The PDK used here is ASAP7 with modified .lib files: the timing, capacitance and power values were changed, while the .lef, .gds and wire RC files are unchanged. All results below are for the modified .lib, and differ from what the original PDK gives.

[src/rtl/neo_pkg.sv]
// rtl/neo_pkg.sv - shared NeoPixel state encoding and line timing constants
package neo_pkg;

  typedef enum logic [2:0] {
    ST_SYNC    = 3'd0,
    ST_IDLE    = 3'd1,
    ST_HIGH    = 3'd2,
    ST_LOW     = 3'd3,
    ST_DISCARD = 3'd4
  } neo_state_e;

  localparam int NEO_LATCH_CYCLES = 2500;
  localparam int NEO_T1H = 35;
  localparam int NEO_T1L = 30;
  localparam int NEO_T0H = 18;
  localparam int NEO_T0L = 40;

endpackage

[src/rtl/neo_sync.sv]
// rtl/neo_sync.sv - two-flop synchronizer with rise/fall detect on the synchronized line
module neo_sync (
  input  logic clock,
  input  logic reset,
  input  logic neo_i,
  output logic s_o,
  output logic rise_o,
  output logic fall_o
);

  logic meta_q;
  logic s_q;
  logic s_d_q;

  always_ff @(posedge clock or posedge reset) begin
    if (reset) begin
      meta_q <= 1'b0;
      s_q    <= 1'b0;
      s_d_q  <= 1'b0;
    end else begin
      meta_q <= neo_i;
      s_q    <= meta_q;
      s_d_q  <= s_q;
    end
  end

  assign s_o    = s_q;
  assign rise_o = s_q & ~s_d_q;
  assign fall_o = ~s_q & s_d_q;

endmodule

[src/rtl/neo_pixel_receiver.sv]
// rtl/neo_pixel_receiver.sv - decodes a NeoPixel serial stream into 24-bit pixel words
module neo_pixel_receiver
  import neo_pkg::*;
#(
  parameter int NUM_PIXELS   = 5,
  parameter int BIT_THRESH   = 27,
  parameter int MIN_HIGH     = 8,
  parameter int MAX_HIGH     = 50,
  parameter int LATCH_CYCLES = NEO_LATCH_CYCLES
) (
  input  logic        clock,
  input  logic        reset,
  input  logic        neo_in,
  output logic        pixel_valid,
  output logic [23:0] pixel_data,
  output logic [2:0]  pixel_num,
  output logic        frame_done,
  output logic        frame_ok,
  output logic [3:0]  frame_pixels
);

  localparam int HI_W = $clog2(MAX_HIGH + 2);
  localparam int LO_W = $clog2(LATCH_CYCLES + 1);

  logic s, rise, fall;

  neo_sync u_sync (
    .clock  (clock),
    .reset  (reset),
    .neo_i  (neo_in),
    .s_o    (s),
    .rise_o (rise),
    .fall_o (fall)
  );

  neo_state_e        state_q;
  logic [HI_W-1:0]   hi_cnt_q;
  logic [LO_W-1:0]   lo_cnt_q;
  logic [4:0]        bit_cnt_q;
  logic [3:0]        pix_cnt_q;
  logic [23:0]       shift_q;
  logic              bad_q;
  logic              any_bits_q;
  logic              pixel_valid_q, frame_done_q, frame_ok_q;
  logic [23:0]       pixel_data_q;
  logic [2:0]        pixel_num_q;
  logic [3:0]        frame_pixels_q;

  logic              bit_d;
  logic [23:0]       word_d;
  logic              latch_d;

  // Shifting in at the MSB leaves the first received bit in bit 0 after 24 bits.
  always_comb begin
    bit_d   = (hi_cnt_q >= HI_W'(BIT_THRESH));
    word_d  = {bit_d, shift_q[23:1]};
    latch_d = ((state_q == ST_LOW) || (state_q == ST_DISCARD)) && !s &&
              (lo_cnt_q == LO_W'(LATCH_CYCLES - 1));
  end

  always_ff @(posedge clock or posedge reset) begin
    if (reset) begin
      state_q        <= ST_SYNC;
      hi_cnt_q       <= '0;
      lo_cnt_q       <= '0;
      bit_cnt_q      <= '0;
      pix_cnt_q      <= '0;
      shift_q        <= '0;
      bad_q          <= 1'b0;
      any_bits_q     <= 1'b0;
      pixel_valid_q  <= 1'b0;
      pixel_data_q   <= '0;
      pixel_num_q    <= '0;
      frame_done_q   <= 1'b0;
      frame_ok_q     <= 1'b0;
      frame_pixels_q <= '0;
    end else begin
      pixel_valid_q <= 1'b0;
      frame_done_q  <= 1'b0;
      case (state_q)
        ST_SYNC: begin
          if (s) begin
            lo_cnt_q <= '0;
          end else if (lo_cnt_q == LO_W'(LATCH_CYCLES - 1)) begin
            lo_cnt_q <= '0;
            state_q  <= ST_IDLE;
          end else begin
            lo_cnt_q <= lo_cnt_q + 1'b1;
          end
        end
        ST_IDLE: begin
          if (rise) begin
            hi_cnt_q <= HI_W'(1);
            state_q  <= ST_HIGH;
          end
        end
        ST_HIGH: begin
          if (s) begin
            if (hi_cnt_q >= HI_W'(MAX_HIGH)) begin
              bad_q    <= 1'b1;
              lo_cnt_q <= '0;
              state_q  <= ST_DISCARD;
            end else begin
              hi_cnt_q <= hi_cnt_q + 1'b1;
            end
          end else if (fall) begin
            lo_cnt_q <= LO_W'(1);
            if (hi_cnt_q < HI_W'(MIN_HIGH)) begin
              bad_q   <= 1'b1;
              state_q <= ST_DISCARD;
            end else begin
              any_bits_q <= 1'b1;
              shift_q    <= word_d;
              state_q    <= ST_LOW;
              if (bit_cnt_q == 5'd23) begin
                bit_cnt_q <= '0;
                if (pix_cnt_q < 4'(NUM_PIXELS)) begin
                  pixel_valid_q <= 1'b1;
                  pixel_data_q  <= word_d;
                  pixel_num_q   <= pix_cnt_q[2:0];
                  pix_cnt_q     <= pix_cnt_q + 1'b1;
                end else begin
                  bad_q <= 1'b1;
                end
              end else begin
                bit_cnt_q <= bit_cnt_q + 1'b1;
              end
            end
          end
        end
        ST_LOW: begin
          if (rise) begin
            hi_cnt_q <= HI_W'(1);
            state_q  <= ST_HIGH;
          end else if (lo_cnt_q != LO_W'(LATCH_CYCLES)) begin
            lo_cnt_q <= lo_cnt_q + 1'b1;
          end
        end
        ST_DISCARD: begin
          if (s) begin
            lo_cnt_q <= '0;
          end else if (lo_cnt_q != LO_W'(LATCH_CYCLES)) begin
            lo_cnt_q <= lo_cnt_q + 1'b1;
          end
        end
        default: state_q <= ST_SYNC;
      endcase

      // A discarded frame still reports itself so the host sees the error.
      if (latch_d) begin
        state_q  <= ST_IDLE;
        lo_cnt_q <= '0;
        if (any_bits_q || bad_q) begin
          frame_done_q   <= 1'b1;
          frame_ok_q     <= !bad_q && (bit_cnt_q == 5'd0);
          frame_pixels_q <= pix_cnt_q;
        end
        bit_cnt_q  <= '0;
        pix_cnt_q  <= '0;
        bad_q      <= 1'b0;
        any_bits_q <= 1'b0;
      end
    end
  end

  assign pixel_valid  = pixel_valid_q;
  assign pixel_data   = pixel_data_q;
  assign pixel_num    = pixel_num_q;
  assign frame_done   = frame_done_q;
  assign frame_ok     = frame_ok_q;
  assign frame_pixels = frame_pixels_q;

endmodule

[config.mk]
export PLATFORM = asap7
export DESIGN_NAME = neo_pixel_receiver
export DESIGN_NICKNAME = d
export VERILOG_FILES = /design/src/rtl/neo_pkg.sv /design/src/rtl/neo_sync.sv /design/src/rtl/neo_pixel_receiver.sv
export SDC_FILE = /design/constraint.sdc
export NUM_CORES = 1
export LEC_CHECK = 0
export BC_NLDM_LIB_FILES = /design/modified/asap7sc7p5t_AO_RVT_FF_nldm_211120.lib /design/modified/asap7sc7p5t_INVBUF_RVT_FF_nldm_220122.lib /design/modified/asap7sc7p5t_OA_RVT_FF_nldm_211120.lib /design/modified/asap7sc7p5t_SIMPLE_RVT_FF_nldm_211120.lib /design/modified/asap7sc7p5t_SEQ_RVT_FF_nldm_220123.lib
export BUFFER_PORTS_ARGS = -buffer_cell BUFx2_ASAP7_75t_R
export CORE_ASPECT_RATIO = 0.7
export CORE_MARGIN = 0.75
export CORE_UTILIZATION = 45
export CORNER = BC
export DETAILED_ROUTE_END_ITERATION = 10
export GPL_TIMING_DRIVEN = 0
export PLACE_DENSITY_LB_ADDON = 0.3
export SLEW_MARGIN = 10
export SYNTH_ARGS = -nofsm -noshare
export SYNTH_HDL_FRONTEND = slang
export SYNTH_SLANG_ARGS = --single-unit
[constraint.sdc]
# times in ps, capacitances in fF
create_clock -name clock -period 470 [get_ports clock]
set_input_delay 47 -clock clock [delete_from_list [all_inputs] [get_ports clock]]
set_output_delay 47 -clock clock [all_outputs]
set_load 2 [all_outputs]
[asap7_excerpts/config.mk]
# Some lines of asap7/config.mk
# The design's config.mk overrides what is set with ?=.
export DONT_USE_CELLS          = *x1p*_ASAP7* *xp*_ASAP7*
export DONT_USE_CELLS          += SDF* ICG*
export IO_PLACER_H             ?= M4
export IO_PLACER_V             ?= M5
export MIN_ROUTING_LAYER       ?= M2
export MIN_CLK_ROUTING_LAYER   ?= M4
export MAX_ROUTING_LAYER       ?= M7
[asap7_excerpts/tech.lef]
# Some lines of asap7/lef/asap7_tech_1x_201209.lef
LAYER M1
  TYPE ROUTING ;
  DIRECTION VERTICAL ;
  PITCH 0.036 ;
  WIDTH 0.018 ;
END M1
LAYER M2
  TYPE ROUTING ;
  DIRECTION HORIZONTAL ;
  WIDTH 0.018 ;
  PITCH 0.045 0.036 ;
END M2
LAYER M3
  TYPE ROUTING ;
  DIRECTION VERTICAL ;
  PITCH 0.036 ;
  WIDTH 0.018 ;
END M3
LAYER M4
  TYPE ROUTING ;
  DIRECTION HORIZONTAL ;
  PITCH 0.048 ;
  WIDTH 0.024 ;
END M4
LAYER M5
  TYPE ROUTING ;
  DIRECTION VERTICAL ;
  PITCH 0.048 ;
  WIDTH 0.024 ;
END M5
LAYER M6
  TYPE ROUTING ;
  DIRECTION HORIZONTAL ;
  PITCH 0.064 ;
  WIDTH 0.032 ;
END M6
LAYER M7
  TYPE ROUTING ;
  DIRECTION VERTICAL ;
  PITCH 0.064 ;
  WIDTH 0.032 ;
  TYPE ROUTING ;
  DIRECTION VERTICAL ;
END M7
# Some lines of asap7/lef/asap7sc7p5t_28_R_1x_220121a.lef
SITE asap7sc7p5t
  CLASS CORE ;
  SIZE 0.054 BY 0.270 ;
END asap7sc7p5t
[asap7_excerpts/setRC.tcl]
# Some lines of asap7/setRC.tcl
# kohm/um and fF/um, for estimates until the routed wires are extracted.
set_layer_rc -layer M2 -resistance 4.62311E-02 -capacitance 1.84542E-01
set_layer_rc -layer M3 -resistance 3.63251E-02 -capacitance 1.53955E-01
set_layer_rc -layer M4 -resistance 2.03083E-02 -capacitance 1.89434E-01
set_layer_rc -layer M5 -resistance 1.93005E-02 -capacitance 1.71593E-01
set_layer_rc -layer M6 -resistance 1.18619E-02 -capacitance 1.76146E-01
set_layer_rc -layer M7 -resistance 1.25311E-02 -capacitance 1.47030E-01
set_wire_rc -signal -resistance 3.23151E-02 -capacitance 1.73323E-01
set_wire_rc -clock -resistance 5.13971E-02 -capacitance 1.44549E-01
[asap7_excerpts/modified/cells.lib]
/* modified .lib: these are not the original PDK's values */
/* Excerpt of the modified library that the flow read. Cells: for some kinds of gate, the type with
   the most total area after synthesis of the first run. Some cells of the worst setup path after
   layout of the first run are included. Some of that path's arcs have their delay table, with only
   the index points near the path's slews and loads. The other tables are samples, cut to their
   first index points. Units and nominal conditions, the same in each file, are given once.
   Everything else is left out. */
/* /design/modified/asap7sc7p5t_AO_RVT_FF_nldm_211120.lib (modified) */
library (asap7sc7p5t_AO_RVT_FF_nldm_211120) {
  delay_model : table_lookup;
  capacitive_load_unit (1,ff);
  leakage_power_unit : "1pW";
  time_unit : "1ps";
  voltage_unit : "1V";
  nom_voltage : 0.77;
  lu_table_template (delay_template_7x7_x1) {
    variable_1 : input_net_transition;
    variable_2 : total_output_net_capacitance;
  }
  cell (AOI21x1_ASAP7_75t_R) {
    area : 0.11664;
    leakage_power () {
      value : 67.0579;
    }
    pin (Y) {
      direction : output;
      function : "(!A1 * !B) + (!A2 * !B)";
      timing () {
        related_pin : "A1";
        timing_sense : negative_unate;
        timing_type : combinational;
        cell_rise (delay_template_7x7_x1) {
          index_1 ("5, 10, 20");
          index_2 ("0.36, 0.72");
          values ( \
            "3.87929, 4.55284", \
            "4.49043, 5.23921", \
            "5.32656, 6.18875" \
          );
        }
      }
    }
    pin (A1) {
      direction : input;
      capacitance : 1.53734;
    }
    pin (A2) {
      direction : input;
      capacitance : 1.35131;
    }
    pin (B) {
      direction : input;
      capacitance : 1.53961;
    }
  }
}
/* /design/modified/asap7sc7p5t_INVBUF_RVT_FF_nldm_220122.lib (modified) */
library (asap7sc7p5t_INVBUF_RVT_FF_nldm_211120) {
  lu_table_template (delay_template_7x7_x1) {
    variable_1 : input_net_transition;
    variable_2 : total_output_net_capacitance;
  }
  cell (BUFx2_ASAP7_75t_R) {
    area : 0.0729;
    leakage_power () {
      value : 42.6195;
    }
    pin (Y) {
      direction : output;
      function : "A";
      timing () {
        related_pin : "A";
        timing_sense : positive_unate;
        timing_type : combinational;
        cell_rise (delay_template_7x7_x1) {
          index_1 ("10, 20, 40, 80");
          index_2 ("5.76, 11.52");
          values ( \
            "14.342, 19.6954", \
            "16.2104, 21.5631", \
            "18.8306, 24.2343", \
            "22.2899, 27.6536" \
          );
        }
      }
    }
    pin (A) {
      direction : input;
      capacitance : 0.750155;
    }
  }
  cell (INVx1_ASAP7_75t_R) {
    area : 0.04374;
    leakage_power () {
      value : 15.9819;
    }
    pin (Y) {
      direction : output;
      function : "!A";
    }
    pin (A) {
      direction : input;
      capacitance : 0.676879;
    }
  }
  cell (INVx2_ASAP7_75t_R) {
    area : 0.05832;
    pin (Y) {
      direction : output;
      function : "!A";
      timing () {
        related_pin : "A";
        timing_sense : negative_unate;
        timing_type : combinational;
        cell_rise (delay_template_7x7_x1) {
          index_1 ("40, 80");
          index_2 ("1.44, 2.88, 5.76");
          values ( \
            "12.8443, 17.4928, 24.7573", \
            "17.2487, 23.5921, 33.2667" \
          );
        }
      }
    }
    pin (A) {
      direction : input;
      capacitance : 1.30725;
    }
  }
}
/* /design/modified/asap7sc7p5t_OA_RVT_FF_nldm_211120.lib (modified) */
library (asap7sc7p5t_OA_RVT_FF_nldm_211120) {
  lu_table_template (delay_template_7x7_x1) {
    variable_1 : input_net_transition;
    variable_2 : total_output_net_capacitance;
  }
  power_lut_template (power_template_7x7_x1) {
    variable_1 : input_transition_time;
    variable_2 : total_output_net_capacitance;
  }
  cell (OA21x2_ASAP7_75t_R) {
    area : 0.10206;
    leakage_power () {
      value : 88.7947;
    }
    pin (Y) {
      direction : output;
      function : "(A1 * B) + (A2 * B)";
      timing () {
        related_pin : "A2";
        timing_sense : positive_unate;
        timing_type : combinational;
        cell_rise (delay_template_7x7_x1) {
          index_1 ("20, 40");
          index_2 ("1.44, 2.88");
          values ( \
            "20.0916, 22.7252", \
            "23.9705, 26.673" \
          );
        }
      }
      internal_power () {
        related_pin : "B";
        when : "(!A1 * A2)";
        rise_power (power_template_7x7_x1) {
          index_1 ("5, 10");
          index_2 ("1.44, 2.88");
          values ( \
            "0.252054, 0.263718", \
            "0.245205, 0.256095" \
          );
        }
      }
    }
    pin (A1) {
      direction : input;
      capacitance : 0.649275;
    }
    pin (A2) {
      direction : input;
      capacitance : 0.680915;
    }
    pin (B) {
      direction : input;
      capacitance : 0.668137;
    }
  }
}
/* /design/modified/asap7sc7p5t_SIMPLE_RVT_FF_nldm_211120.lib (modified) */
library (asap7sc7p5t_SIMPLE_RVT_FF_nldm_250407) {
  lu_table_template (delay_template_7x7) {
    variable_1 : input_net_transition;
    variable_2 : total_output_net_capacitance;
  }
  power_lut_template (power_template_7x7) {
    variable_1 : input_transition_time;
    variable_2 : total_output_net_capacitance;
  }
  cell (AND2x2_ASAP7_75t_R) {
    area : 0.08748;
    cell_leakage_power : 50.2642;
    leakage_power () {
      value : 50.2642;
    }
    pin (Y) {
      direction : output;
      function : "(A * B)";
    }
    pin (A) {
      direction : input;
      capacitance : 0.588148;
    }
    pin (B) {
      direction : input;
      capacitance : 0.600091;
    }
  }
  cell (AND3x1_ASAP7_75t_R) {
    area : 0.08748;
    pin (Y) {
      direction : output;
      function : "(A * B * C)";
      timing () {
        related_pin : "C";
        timing_sense : positive_unate;
        timing_type : combinational;
        cell_rise (delay_template_7x7) {
          index_1 ("40, 80");
          index_2 ("0.72, 1.44");
          values ( \
            "20.5224, 23.1775", \
            "23.1705, 25.8948" \
          );
        }
      }
    }
    pin (A) {
      direction : input;
      capacitance : 0.679455;
    }
    pin (B) {
      direction : input;
      capacitance : 0.636945;
    }
    pin (C) {
      direction : input;
      capacitance : 0.671234;
    }
  }
  cell (NAND2x1_ASAP7_75t_R) {
    area : 0.08748;
    cell_leakage_power : 46.0044;
    leakage_power () {
      value : 46.0044;
    }
    pin (Y) {
      direction : output;
      function : "(!A) + (!B)";
      internal_power () {
        related_pin : "B";
        rise_power (power_template_7x7) {
          index_1 ("5, 10, 20");
          index_2 ("0.72, 1.44");
          values ( \
            "0.3341, 0.365279", \
            "0.304719, 0.33177", \
            "0.294332, 0.310515" \
          );
        }
      }
    }
    pin (A) {
      direction : input;
      capacitance : 0.992662;
    }
    pin (B) {
      direction : input;
      capacitance : 0.994106;
    }
  }
  cell (NAND2x2_ASAP7_75t_R) {
    area : 0.1458;
    pin (Y) {
      direction : output;
      function : "(!A) + (!B)";
      timing () {
        related_pin : "A";
        timing_sense : negative_unate;
        timing_type : combinational;
        cell_fall (delay_template_7x7) {
          index_1 ("10, 20, 40");
          index_2 ("1.44, 2.88, 5.76");
          values ( \
            "5.17762, 6.52577, 8.92816", \
            "6.04402, 7.60057, 10.3364", \
            "7.07578, 9.05976, 12.3467" \
          );
        }
      }
    }
    pin (A) {
      direction : input;
      capacitance : 1.93116;
    }
    pin (B) {
      direction : input;
      capacitance : 2.04402;
    }
  }
  cell (NOR2x1_ASAP7_75t_R) {
    area : 0.08748;
    cell_leakage_power : 34.8634;
    leakage_power () {
      value : 34.8634;
    }
    pin (Y) {
      direction : output;
      function : "(!A * !B)";
      timing () {
        related_pin : "A";
        timing_sense : negative_unate;
        timing_type : combinational;
        cell_rise (delay_template_7x7) {
          index_1 ("5, 10");
          index_2 ("0.72, 1.44");
          values ( \
            "5.4229, 6.93272", \
            "6.39697, 7.95498" \
          );
        }
      }
    }
    pin (A) {
      direction : input;
      capacitance : 1.26375;
    }
    pin (B) {
      direction : input;
      capacitance : 1.28086;
    }
  }
  cell (OR3x1_ASAP7_75t_R) {
    area : 0.08748;
    cell_leakage_power : 34.2191;
    leakage_power () {
      value : 34.2191;
    }
    pin (Y) {
      direction : output;
      function : "(A) + (B) + (C)";
      timing () {
        related_pin : "A";
        timing_sense : positive_unate;
        timing_type : combinational;
        cell_rise (delay_template_7x7) {
          index_1 ("5, 10");
          index_2 ("0.72, 1.44, 2.88");
          values ( \
            "8.4877, 10.2562, 13.5709", \
            "9.68337, 11.4541, 14.7752" \
          );
        }
      }
    }
    pin (A) {
      direction : input;
      capacitance : 0.843267;
    }
    pin (B) {
      direction : input;
      capacitance : 0.791011;
    }
    pin (C) {
      direction : input;
      capacitance : 0.833686;
    }
  }
  cell (TIEHIx1_ASAP7_75t_R) {
    area : 0.04374;
    cell_leakage_power : 0.44972;
    leakage_power () {
      value : 0.44972;
    }
    pin (H) {
      direction : output;
      function : "1";
    }
  }
  cell (XOR2x2_ASAP7_75t_R) {
    area : 0.16038;
    cell_leakage_power : 111.981;
    leakage_power () {
      value : 111.981;
    }
    pin (Y) {
      direction : output;
      function : "(A * !B) + (!A * B)";
      timing () {
        related_pin : "A";
        timing_sense : non_unate;
        timing_type : combinational;
        cell_rise (delay_template_7x7) {
          index_1 ("5, 10, 20");
          index_2 ("1.44, 2.88, 5.76");
          values ( \
            "26.5221, 29.4904, 34.5433", \
            "28.2068, 31.1799, 36.2318", \
            "31.1368, 34.1123, 39.1674" \
          );
        }
      }
    }
    pin (A) {
      direction : input;
      capacitance : 1.12528;
    }
    pin (B) {
      direction : input;
      capacitance : 1.22237;
    }
  }
}
/* /design/modified/asap7sc7p5t_SEQ_RVT_FF_nldm_220123.lib (modified) */
library (asap7sc7p5t_SEQ_RVT_FF_nldm_220123) {
  lu_table_template (delay_template_7x7) {
    variable_1 : input_net_transition;
    variable_2 : total_output_net_capacitance;
  }
  power_lut_template (passive_power_template_7x1) {
    variable_1 : input_transition_time;
  }
  cell (DFFASRHQNx1_ASAP7_75t_R) {
    area : 0.37908;
    leakage_power () {
      value : 87.7087;
    }
    pin (QN) {
      direction : output;
      function : "IQN";
      timing () {
        related_pin : "CLK";
        timing_sense : non_unate;
        timing_type : rising_edge;
        cell_fall (delay_template_7x7) {
          index_1 ("10, 20, 40");
          index_2 ("5.76, 11.52");
          values ( \
            "57.3457, 72.7255", \
            "60.1227, 75.4999", \
            "64.2266, 79.6132" \
          );
        }
      }
    }
    pin (CLK) {
      direction : input;
      capacitance : 0.588688;
      internal_power () {
        when : "(!D * !RESETN * !SETN * !QN)";
        rise_power (passive_power_template_7x1) {
          index_1 ("5, 10");
          values ( \
            "0.357915, 0.352736" \
          );
        }
      }
    }
    pin (D) {
      direction : input;
      capacitance : 0.729412;
    }
    pin (RESETN) {
      direction : input;
      capacitance : 0.939404;
    }
    pin (SETN) {
      direction : input;
      capacitance : 1.36242;
    }
    ff (IQN,IQNN) {
      clear : "!SETN";
      clocked_on : "CLK";
      next_state : "!D";
      preset : "!RESETN";
    }
  }
}
# results with the modified .lib
# Cells and area after synthesis of the first run, for the excerpt's cell types

Cells by type:

| cell type                     | number | area (um^2) |
|---|---|---|
| DFFASRHQNx1                   | 92     | 34.875 |
| OA21x2                        | 41     | 4.184 |
| NAND2x1                       | 41     | 3.587 |
| AOI21x1                       | 30     | 3.499 |
| INVx1                         | 59     | 2.581 |
| AND2x2                        | 29     | 2.537 |
| AND3x1                        | 22     | 1.925 |
| NOR2x1                        | 16     | 1.400 |
| OR3x1                         | 16     | 1.400 |
| BUFx2                         | 14     | 1.021 |
| XOR2x2                        | 2      | 0.321 |
| NAND2x2                       | 1      | 0.146 |
| INVx2                         | 2      | 0.117 |
| TIEHIx1                       | 1      | 0.044 |
| types not in the excerpt (17) | 71     | 7.450 |
| total                         | 437    | 65.085 |

# Cell delays on the worst setup path of the routed design of the first run

With extracted wires. A load is pins plus wire; the timer also models wire resistance, so a delay can differ from the table's value at that load.

Path type: register -> register
Clock arrival at the launching flip-flop: 34.1 ps

Arcs:

| cell type   | arc       | edges        | wire delay to the input (ps) | input slew (ps) | fanout | output load (fF) | arc delay (ps) | arrival at the output (ps) |
|---|---|---|---|---|---|---|---|---|
| DFFASRHQNx1 | CLK to QN | rise to fall | 0.0                          | 15.6            | 6      | 7.07             | 62.0           | 96.1 |
| INVx2       | A to Y    | fall to rise | 0.5                          | 48.2            | 7      | 5.56             | 25.7           | 122.3 |
| AND3x1      | B to Y    | rise to rise | 0.2                          | 32.8            | 8      | 7.40             | 40.1           | 162.5 |
| AND3x1      | C to Y    | rise to rise | 0.6                          | 49.3            | 1      | 0.88             | 21.7           | 184.8 |
| BUFx2       | A to Y    | rise to rise | 0.1                          | 10.4            | 9      | 8.50             | 16.0           | 200.9 |
| NAND2x2     | A to Y    | rise to fall | 2.3                          | 21.9            | 4      | 5.72             | 10.3           | 213.5 |
| INVx3       | A to Y    | fall to rise | 0.3                          | 14.5            | 9      | 9.75             | 16.5           | 230.3 |
| BUFx2       | A to Y    | rise to rise | 2.6                          | 29.1            | 10     | 10.43            | 20.6           | 253.5 |
| OA21x2      | A2 to Y   | rise to rise | 3.2                          | 27.0            | 1      | 1.08             | 20.8           | 277.4 |

Arrival: 277.6 ps
Data required time: 491.4 ps
Setup slack: 213.8 ps

# results with the modified .lib
==> results.toml, run 1 <==
[synth]
ys_warn_count = 1
ys_seq_area_share_pct = 53.6
syn_avg_cell_area_um2 = 0.149
synthesis.instances = 437
synth_cell_types = 31
ys_top_cells_by_area = "DFFASRHQNx1, OA21x2, NAND2x1"
synth_top_area_share_pct = 53.6
ys_ff_latch = 92
synth_top_area_cell = "DFFASRHQNx1"
netlist_area_um2 = 65.1

[global_route]
grt_usage_pct = 7.59
grt_overflow = 0
grt_first_pass_wirelength_um = 1830
grt_pass1_vias = 3889
grt_max_degree = 33

[detailed_routing]
dr_wl_m3_um = 493
drt_first_pass_iters = 4
drt-total-wl_um = 1090
initialDrtViolationCount = 144
wl_m4_um = 89
wl_per_cell_um = 1.66
num_vias = 4263
antenna_left = 0
drt-m2-wl_um = 488
drc = 0
vias_per_cell = 6.50

[outcome]
status = "complete, no violations"

[timing]
slew-limit-headroom_pct = 64.9
min_period_ps = 256
finalSetupTns_ps = 0
fmax_mhz = 3900
hold_violations = 0
tightest_slew_ps = 112
clock_skew_ps = 2.87
drv_slew = 0
rsz0062_at_grt = "no"
timing.final.crit_share_pct = 54.5
finalSetupViolCount = 0

[setup_path]
arrival_ps = 278
crit_required_ps = 491
setup.worst_path.start = "state_q[1]"
critPathKind = "flip-flop to flip-flop"
regToRegStartpoint = "state_q[1]"
reg2reg_depth = 8
worst-path-max-fanout = 10
start_kind = "flip-flop"
ff2ff_setup_slack_ps = 214
end_kind = "flip-flop"

[floorplan]
core_um2 = 143
rows = 37
start_util_pct = 45.4
die_w_um = 15.9
io_pins = 37
die_y_um = 11.6
die_area_um2 = 184

[hold_path]
min-delay-start = "neo_in"
hold_path_depth = 1
min_path_type = "input port to flip-flop"

[layout]
synthToLayoutAreaGrowth_pct = 17.5
final_area_um2 = 76.4
layout-drive-gt1-share_pct = 28.0
fillers = 745
multi_input_area_um2 = 26.2
nets = 580
diodes = 0
final_cell_mix = "DFFASRHQNx1, TIEHIx1, INVx1"
seq_area_um2 = 34.9

[clocking]
htree_levels = 3
cts_sinks = 92
ctsHoldBuffers = 0
cts_setup_buffers = 0
cts_tree = "done"
clk_pin_slew_ps = 16
cts_buffers = 9
clock-root-buffer = "BUFx4"
cts_repair_resize_count = 0
cts_buffer_depth = 2
clkLatencyLatePin_ps = 35

[placement]
hpwl_um = 799
dpl_cell_area_um2 = 74.5
gp_congestion = 0.586
port_buffers = 36

[pwr]
power_leakage_nw = 22.7
peakVddDrop_mv = 3.11
power_density_mw_per_mm2 = 6550

[job]
drv_cap = 0
-- routing by layer --
layer  track usage, %  vias to the layer above
M1                  -                     1628
M2               20.0                     2405
M3               13.4                      204
M4               2.64                       24
M5               1.76                        2
M6                  0                        0
M7                  0                        -
-- logic make-up (layout without fill, tap and decap cells) --
family | after synthesis | in the layout | synth area share (%)
other | 1 | 92 | 0.0672
AND/OR/NAND/NOR | 161 | 161 | 22.6
XOR/XNOR | 2 | 2 | 0.493
buffers and inverters | 78 | 132 | 6.09
flip-flops | 92 | 92 | 53.6
AO/OA/AOI/OAI | 103 | 103 | 17.2
-- Yosys cell counts --
master	instances
AND2x2	29
AND2x4	1
AND3x1	22
AND3x2	1
AND4x1	13
AND5x1	3
AO21x1	11
AO22x1	1
AO32x1	1
AOI21x1	30
BUFx2	14
BUFx3	2
DFFASRHQNx1	92
INVx1	59
INVx2	2
INVx3	1
NAND2x1	41
NAND2x2	1
NAND3x1	1
NOR2x1	16
OA211x2	5
OA21x2	41
OAI21x1	12
OAI22x1	2
OR2x2	9
OR3x1	16
OR3x2	1
OR4x1	5
OR5x1	2
TIEHIx1	1
XOR2x2	2
-- final cells by class --
type | instances | share of cell area [%]
tap | 74 | 2.82
sequential | 92 | 45.6
buffer | 16 | 1.56
inverter | 62 | 3.66
timing repair buffer | 38 | 4.27
multi-input combinational | 266 | 34.3
tie | 92 | 5.26
clock buffer | 13 | 2.19
clock inverter | 3 | 0.324
-- where the power goes --
group | leakage (nW) | internal (mW) | switching [mW]
combinational | 17.7 | 0.00956 | 0.0195
sequential | 4.24 | 0.174 | 0.00160
clock | 0.759 | 0.182 | 0.114
total | 22.7 | 0.366 | 0.135
-- registers in the layout (all words and copies together), names as in the netlist --
register	flops
u_sync.meta_q	1
pixel_valid	1
bad_q	1
hi_cnt_q	6
frame_ok	1
pix_cnt_q	4
pixel_num	3
frame_pixels	4
u_sync.s_o	1
lo_cnt_q	12
pixel_data	24
any_bits_q	1
bit_cnt_q	5
u_sync.s_d_q	1
state_q	3
frame_done	1
shift_q	23
-- worst max-delay path: stages (launching register included) --
cell and delay (ps):
DFFASRHQNx1 62, INVx2 26, AND3x1 40, AND3x1 22, BUFx2 16, NAND2x2 10, INVx3 17, BUFx2 21
OA21x2 21
-- worst paths after layout --
check / endpoint
max reg2reg: pixel_data[18]
min in group asynchronous: pixel_data[15]
min reg2reg: u_sync.s_o
max in group asynchronous: shift_q[8]
max: pixel_data[18]
min: u_sync.meta_q
-- stage by stage --
step                      util, %  hold WS [ps]  total power, mW  cells  setup slack (ps)
after CTS                    53.3          6.21            0.503    656               217
final                        53.3          7.23            0.501    656               214
after floorplan                 -          32.0            0.203    528               188
after detailed placement     51.9          32.7            0.210    640               220
after global placement       51.5          32.3            0.205    638               131
after global routing         53.3          5.30            0.513    656               208
(Power assumes the default switching activity.)
==> run 2: changes to the inputs <==
Clock period 470 ps to 210 ps, I/O delays scaled along.
# results with the modified .lib
==> results.toml, run 2 (same netlist as run 1, synthesis figures left out) <==
[setup_path]
cp-endpoint = "lo_cnt_q[10]"
start_kind = "flip-flop"
end_kind = "flip-flop"
reg2reg_depth = 6
arrival_ps = 232
regToRegStartpoint = "lo_cnt_q[2]"
worst-path-max-fanout = 3
setup.worst_path.start = "lo_cnt_q[2]"
ff2ff_setup_slack_ps = 0.4
crit_required_ps = 233
critPathKind = "flip-flop to flip-flop"
r2r-end = "lo_cnt_q[10]"

[pwr]
total_power_mw = 1.13
power_density_mw_per_mm2 = 14200
peakVddDrop_mv = 9.37
p_switching_uw = 319
switching_share_pct = 28.1
p_seq_share_pct = 34.6
power_leakage_nw = 25.1
combPwrFrac_pct = 6.8
internal_power_uw = 816
clock_power_share_pct = 58.6

[floorplan]
rows = 37
die_area_um2 = 184
die_w_um = 15.9
core_um2 = 143
start_util_pct = 45.4
io_pins = 37
die_y_um = 11.6

[placement]
dpl_cell_area_um2 = 75.1
gp_congestion = 0.546
hpwl_um = 811
port_buffers = 36
dp.cells = 640
place_ws_ps = -20.1

[detailed_routing]
initialDrtViolationCount = 122
antenna_left = 0
wl_per_cell_um = 1.72
drt-total-wl_um = 1180
drt_first_pass_iters = 4
vias_per_cell = 6.59
drc = 0
num_vias = 4521

[layout]
largest_register_ffs = 24
nets = 611
diodes = 0
final_cell_mix = "DFFASRHQNx1, TIEHIx1, INVx1"
final_util_pct = 55.8
synthToLayoutAreaGrowth_pct = 23.1
final_cell_count_no_fill = 686
layout-drive-gt1-share_pct = 32.8
final_area_um2 = 80.1

[outcome]
status = "complete, no violations"

[timing]
min_period_ps = 210
hold_violations = 0
clock_skew_ps = 3.14
rsz0062_at_grt = "yes"
slew-limit-headroom_pct = 80.9
fmax_mhz = 4770
finalSetupViolCount = 0
tightest_slew_ps = 61.1
timing.final.crit_share_pct = 99.8
finalSetupTns_ps = 0
fin_ws_ps = 0.355
drv_slew = 0
hold_ws_ps = 4.56

[clocking]
cts_sinks = 92
clkLatencyLatePin_ps = 36
clock-root-buffer = "BUFx4"
htree_levels = 3
cts_tree = "done"
clk_pin_slew_ps = 16
cts_buffer_depth = 2
cts_buffers = 9

[job]
drv_cap = 0

[global_route]
grt_first_pass_wirelength_um = 1940
grt_pass1_vias = 4125
grt_usage_pct = 8.15
grt_overflow = 0
grt_max_degree = 40

[hold_path]
min_path_type = "input port to flip-flop"
[run 2: changes by cell type in the layout (fill, tap and decap cells not counted), moves of 2 or more]
cell / delta
BUFx16f: -2
BUFx2: -2
BUFx24: +3
BUFx3: +29
BUFx4f: +2
BUFx8: -2
INVx1: -4
INVx2: +3
INVx4: +2
[run 2: critical path, stage by stage (launching register included)]
cell	delay (ps)
DFFASRHQNx1	48
OR3x2	25
OR5x1	32
OR2x2	17
OR5x1	30
XOR2x2	30
AND2x4	14
[run 2: how the worst min path moves through the flow]
| stage | startpoint | end | slack (ps) | cells after the start |
|---|---|---|---|---|
| floorplan | neo_in | u_sync.meta_q | 11 | 0 |
| detailed placement | neo_in | u_sync.meta_q | 19 | 1 |
| global route | neo_in | u_sync.meta_q | 3 | 4 |
| finish | neo_in | u_sync.meta_q | 5 | 4 |
| CTS | neo_in | u_sync.meta_q | 4 | 4 |
| global placement | neo_in | u_sync.meta_q | 19 | 1 |
[run 2: layout make-up]
cell class | instances | area, µm²
multi-input cells | 266 | 26.5
repair inverters | 1 | 0.0583
tie cells | 92 | 4.02
inverters | 62 | 2.89
well taps | 74 | 2.16
repair buffers | 68 | 6.05
flip-flops and latches | 92 | 34.9
clock inverters | 4 | 0.598
fillers | 762 | 63.4
clock buffers | 11 | 1.53
plain buffers | 16 | 1.41
[run 2: power groups by stage]
stage	sequential [mW]	combinational, mW	clock (mW)
floorplan	0.404	0.0487	0
global placement	0.405	0.0538	0
detailed placement	0.405	0.0683	0
CTS	0.393	0.0766	0.670
global route	0.392	0.0814	0.690
finish	0.392	0.0776	0.664
[run 2: timing repair]
item / 4_1_cts / 5_1_grt
setup buffers: 17 / 8
pin swaps: 5 / 4
hold endpoints to repair: 17 / 0
resized for setup: 1 / 5
gates cloned: 0 / 1
hold buffers: 5 / 0
setup endpoints to repair: 35 / 36
[run 2: layer usage]
layer | up-vias | track usage (%) | wire (µm)
M7 | - | 0 | 0
M6 | 0 | 0 | 0
M5 | 0 | 2.17 | 30
M4 | 42 | 2.88 | 106
M3 | 248 | 15.0 | 561
M2 | 2542 | 20.4 | 484
M1 | 1689 | - | -
==> run 3: changes to the inputs <==
Settings changed: CORE_UTILIZATION 45 to 30.
# results with the modified .lib
==> results.toml, run 3 (same netlist as run 1, synthesis figures left out) <==
[pwr]
power_density_mw_per_mm2 = 14600
peakVddDrop_mv = 6.65
power_leakage_nw = 25.3

[layout]
final_util_pct = 37.9
final_cell_count_no_fill = 707
nets = 615
diodes = 0
layout-drive-gt1-share_pct = 32.9
final_cell_mix = "DFFASRHQNx1, TIEHIx1, INVx1"
synthToLayoutAreaGrowth_pct = 24.1
largest_register_ffs = 24

[setup_path]
path_buf_inv = 0
worst_path_max_delay_cell = "DFFASRHQNx1"
start_kind = "flip-flop"
worst-path-max-fanout = 4
regToRegStartpoint = "lo_cnt_q[2]"
critPathKind = "flip-flop to flip-flop"
cp_cell_sequence = "OR3x2 > OR5x1 > OR2x2 > OR5x1 > XOR2x2 > AND2x4"
reg2reg_depth = 6
cp_common_cell = "OR5x1"
r2r-end = "lo_cnt_q[10]"
ff2ff_setup_slack_ps = -3
arrival_ps = 236
crit_required_ps = 233
end_kind = "flip-flop"
cp_top_family = "simple AND/OR/NAND/NOR gates"
cpPeakStageDelay_ps = 48

[timing]
min_period_ps = 213
hold_violations = 0
tightest_slew_ps = 96.6
slew-limit-headroom_pct = 69.8
fin_ws_ps = -2.66
clock_skew_ps = 3.37
drv_slew = 0
rsz0062_at_grt = "yes"
finalSetupViolCount = 1
timing.final.crit_share_pct = 101
fmax_mhz = 4700

[clocking]
cts_buffer_depth = 2
htree_levels = 3
cts_tree = "done"
cts_buffers = 9
cts_sinks = 92
clk_pin_slew_ps = 17
clock-root-buffer = "BUFx4"
clkLatencyLatePin_ps = 37

[placement]
hpwl_um = 853
port_buffers = 36
dp.cells = 656
place_ws_ps = -20.7
gp_congestion = 0.549

[hold_path]
min_path_type = "input port to flip-flop"
hold_path_depth = 4
min-delay-start = "neo_in"
hold_path_end = "u_sync.meta_q"

[job]
drv_cap = 0

[global_route]
grtUsagem3_pct = 9.90
grt_overflow = 0
grt.busiest_layer = "M2"
grt_usage_pct = 5.88
m4_usage_pct = 2.21
grt_max_degree = 42
grt_first_pass_wirelength_um = 2020
grt_pass1_vias = 4130
m2_usage_pct = 15.5

[detailed_routing]
wl_per_cell_um = 1.73
num_vias = 4437
antenna_left = 0
initialDrtViolationCount = 132
drc = 0
drt-total-wl_um = 1220
drt_first_pass_iters = 4
vias_per_cell = 6.28

[floorplan]
die_y_um = 13.8
rows = 45
start_util_pct = 30.5
die_w_um = 19.1
io_pins = 37
die_area_um2 = 264
core_um2 = 213

[outcome]
violations = "negative setup slack"
status = "finished with violations"
[run 3: cell types whose count changed in the layout (fill, tap and decap cells not counted), moves of 2 or more]
cell / change
INVx5: +2
BUFx3: +3
INVx2: -2
INVx1: +2
[run 3: tightest hold or removal path: stages]
cell and delay, ps:
BUFx2 7, BUFx2 8, BUFx2 8, BUFx2 8
[run 3: power breakdown]
part           leakage [nW]  switching, mW  internal [mW]  total [mW]
Combinational          20.2         0.0466         0.0300      0.0766
Clock                 0.880          0.287          0.424       0.712
Sequential             4.24        0.00235          0.390       0.392
[run 3: layout make-up]
| class | count | area [µm²] |
|---|---|---|
| plain buffers | 16 | 1.40 |
| clock buffers | 11 | 1.59 |
| clock inverters | 5 | 0.744 |
| fillers | 1038 | 132 |
| inverters | 62 | 2.86 |
| multi-input cells | 266 | 26.3 |
| flip-flops and latches | 92 | 34.9 |
| well taps | 90 | 2.62 |
| tie cells | 92 | 4.02 |
| repair buffers | 72 | 6.28 |
| repair inverters | 1 | 0.0583 |
[run 3: worst max path at each step]
stage,to,cells past startpoint,start,slack (ps)
2_1_floorplan,lo_cnt_q[10],6,lo_cnt_q[0],-11
3_5_place_dp,lo_cnt_q[10],6,lo_cnt_q[0],-21
3_3_place_gp,lo_cnt_q[10],6,lo_cnt_q[0],-20
4_1_cts,lo_cnt_q[10],6,lo_cnt_q[2],-3
6_report,lo_cnt_q[10],6,lo_cnt_q[2],-3
5_1_grt,lo_cnt_q[10],6,lo_cnt_q[2],-6
[run 3: per-layer routing]
layer,wire length (µm),vias to the layer above
M1,-,1698
M5,21,0
M4,102,25
M3,539,189
M7,0,-
M2,557,2525
M6,0,0
[run 3: timing repair]
| item | in CTS | in global routing |
|---|---|---|
| gates cloned | 0 | 1 |
| endpoints found under the setup margin | 35 | 30 |
| pin swaps | 9 | 7 |
| endpoints found under the hold margin | 15 | 1 |
| gates resized for setup | 1 | 1 |
| hold buffers | 4 | 1 |
| setup buffers | 19 | 10 |
[run 3: through the flow]
step / power, mW / hold slack (ps) / setup TNS [ps] / area (µm²)
finish: 1.18 / 3.26 / -2.66 / 80.8
global route: 1.21 / 1.40 / -8.38 / 80.8
CTS: 1.19 / 1.19 / -4.03 / 79.8
detailed placement: 0.472 / 19.0 / -467 / 75.5
global placement: 0.459 / 18.9 / -465 / 74.7
floorplan: 0.453 / 11.1 / -11.0 / 69.5
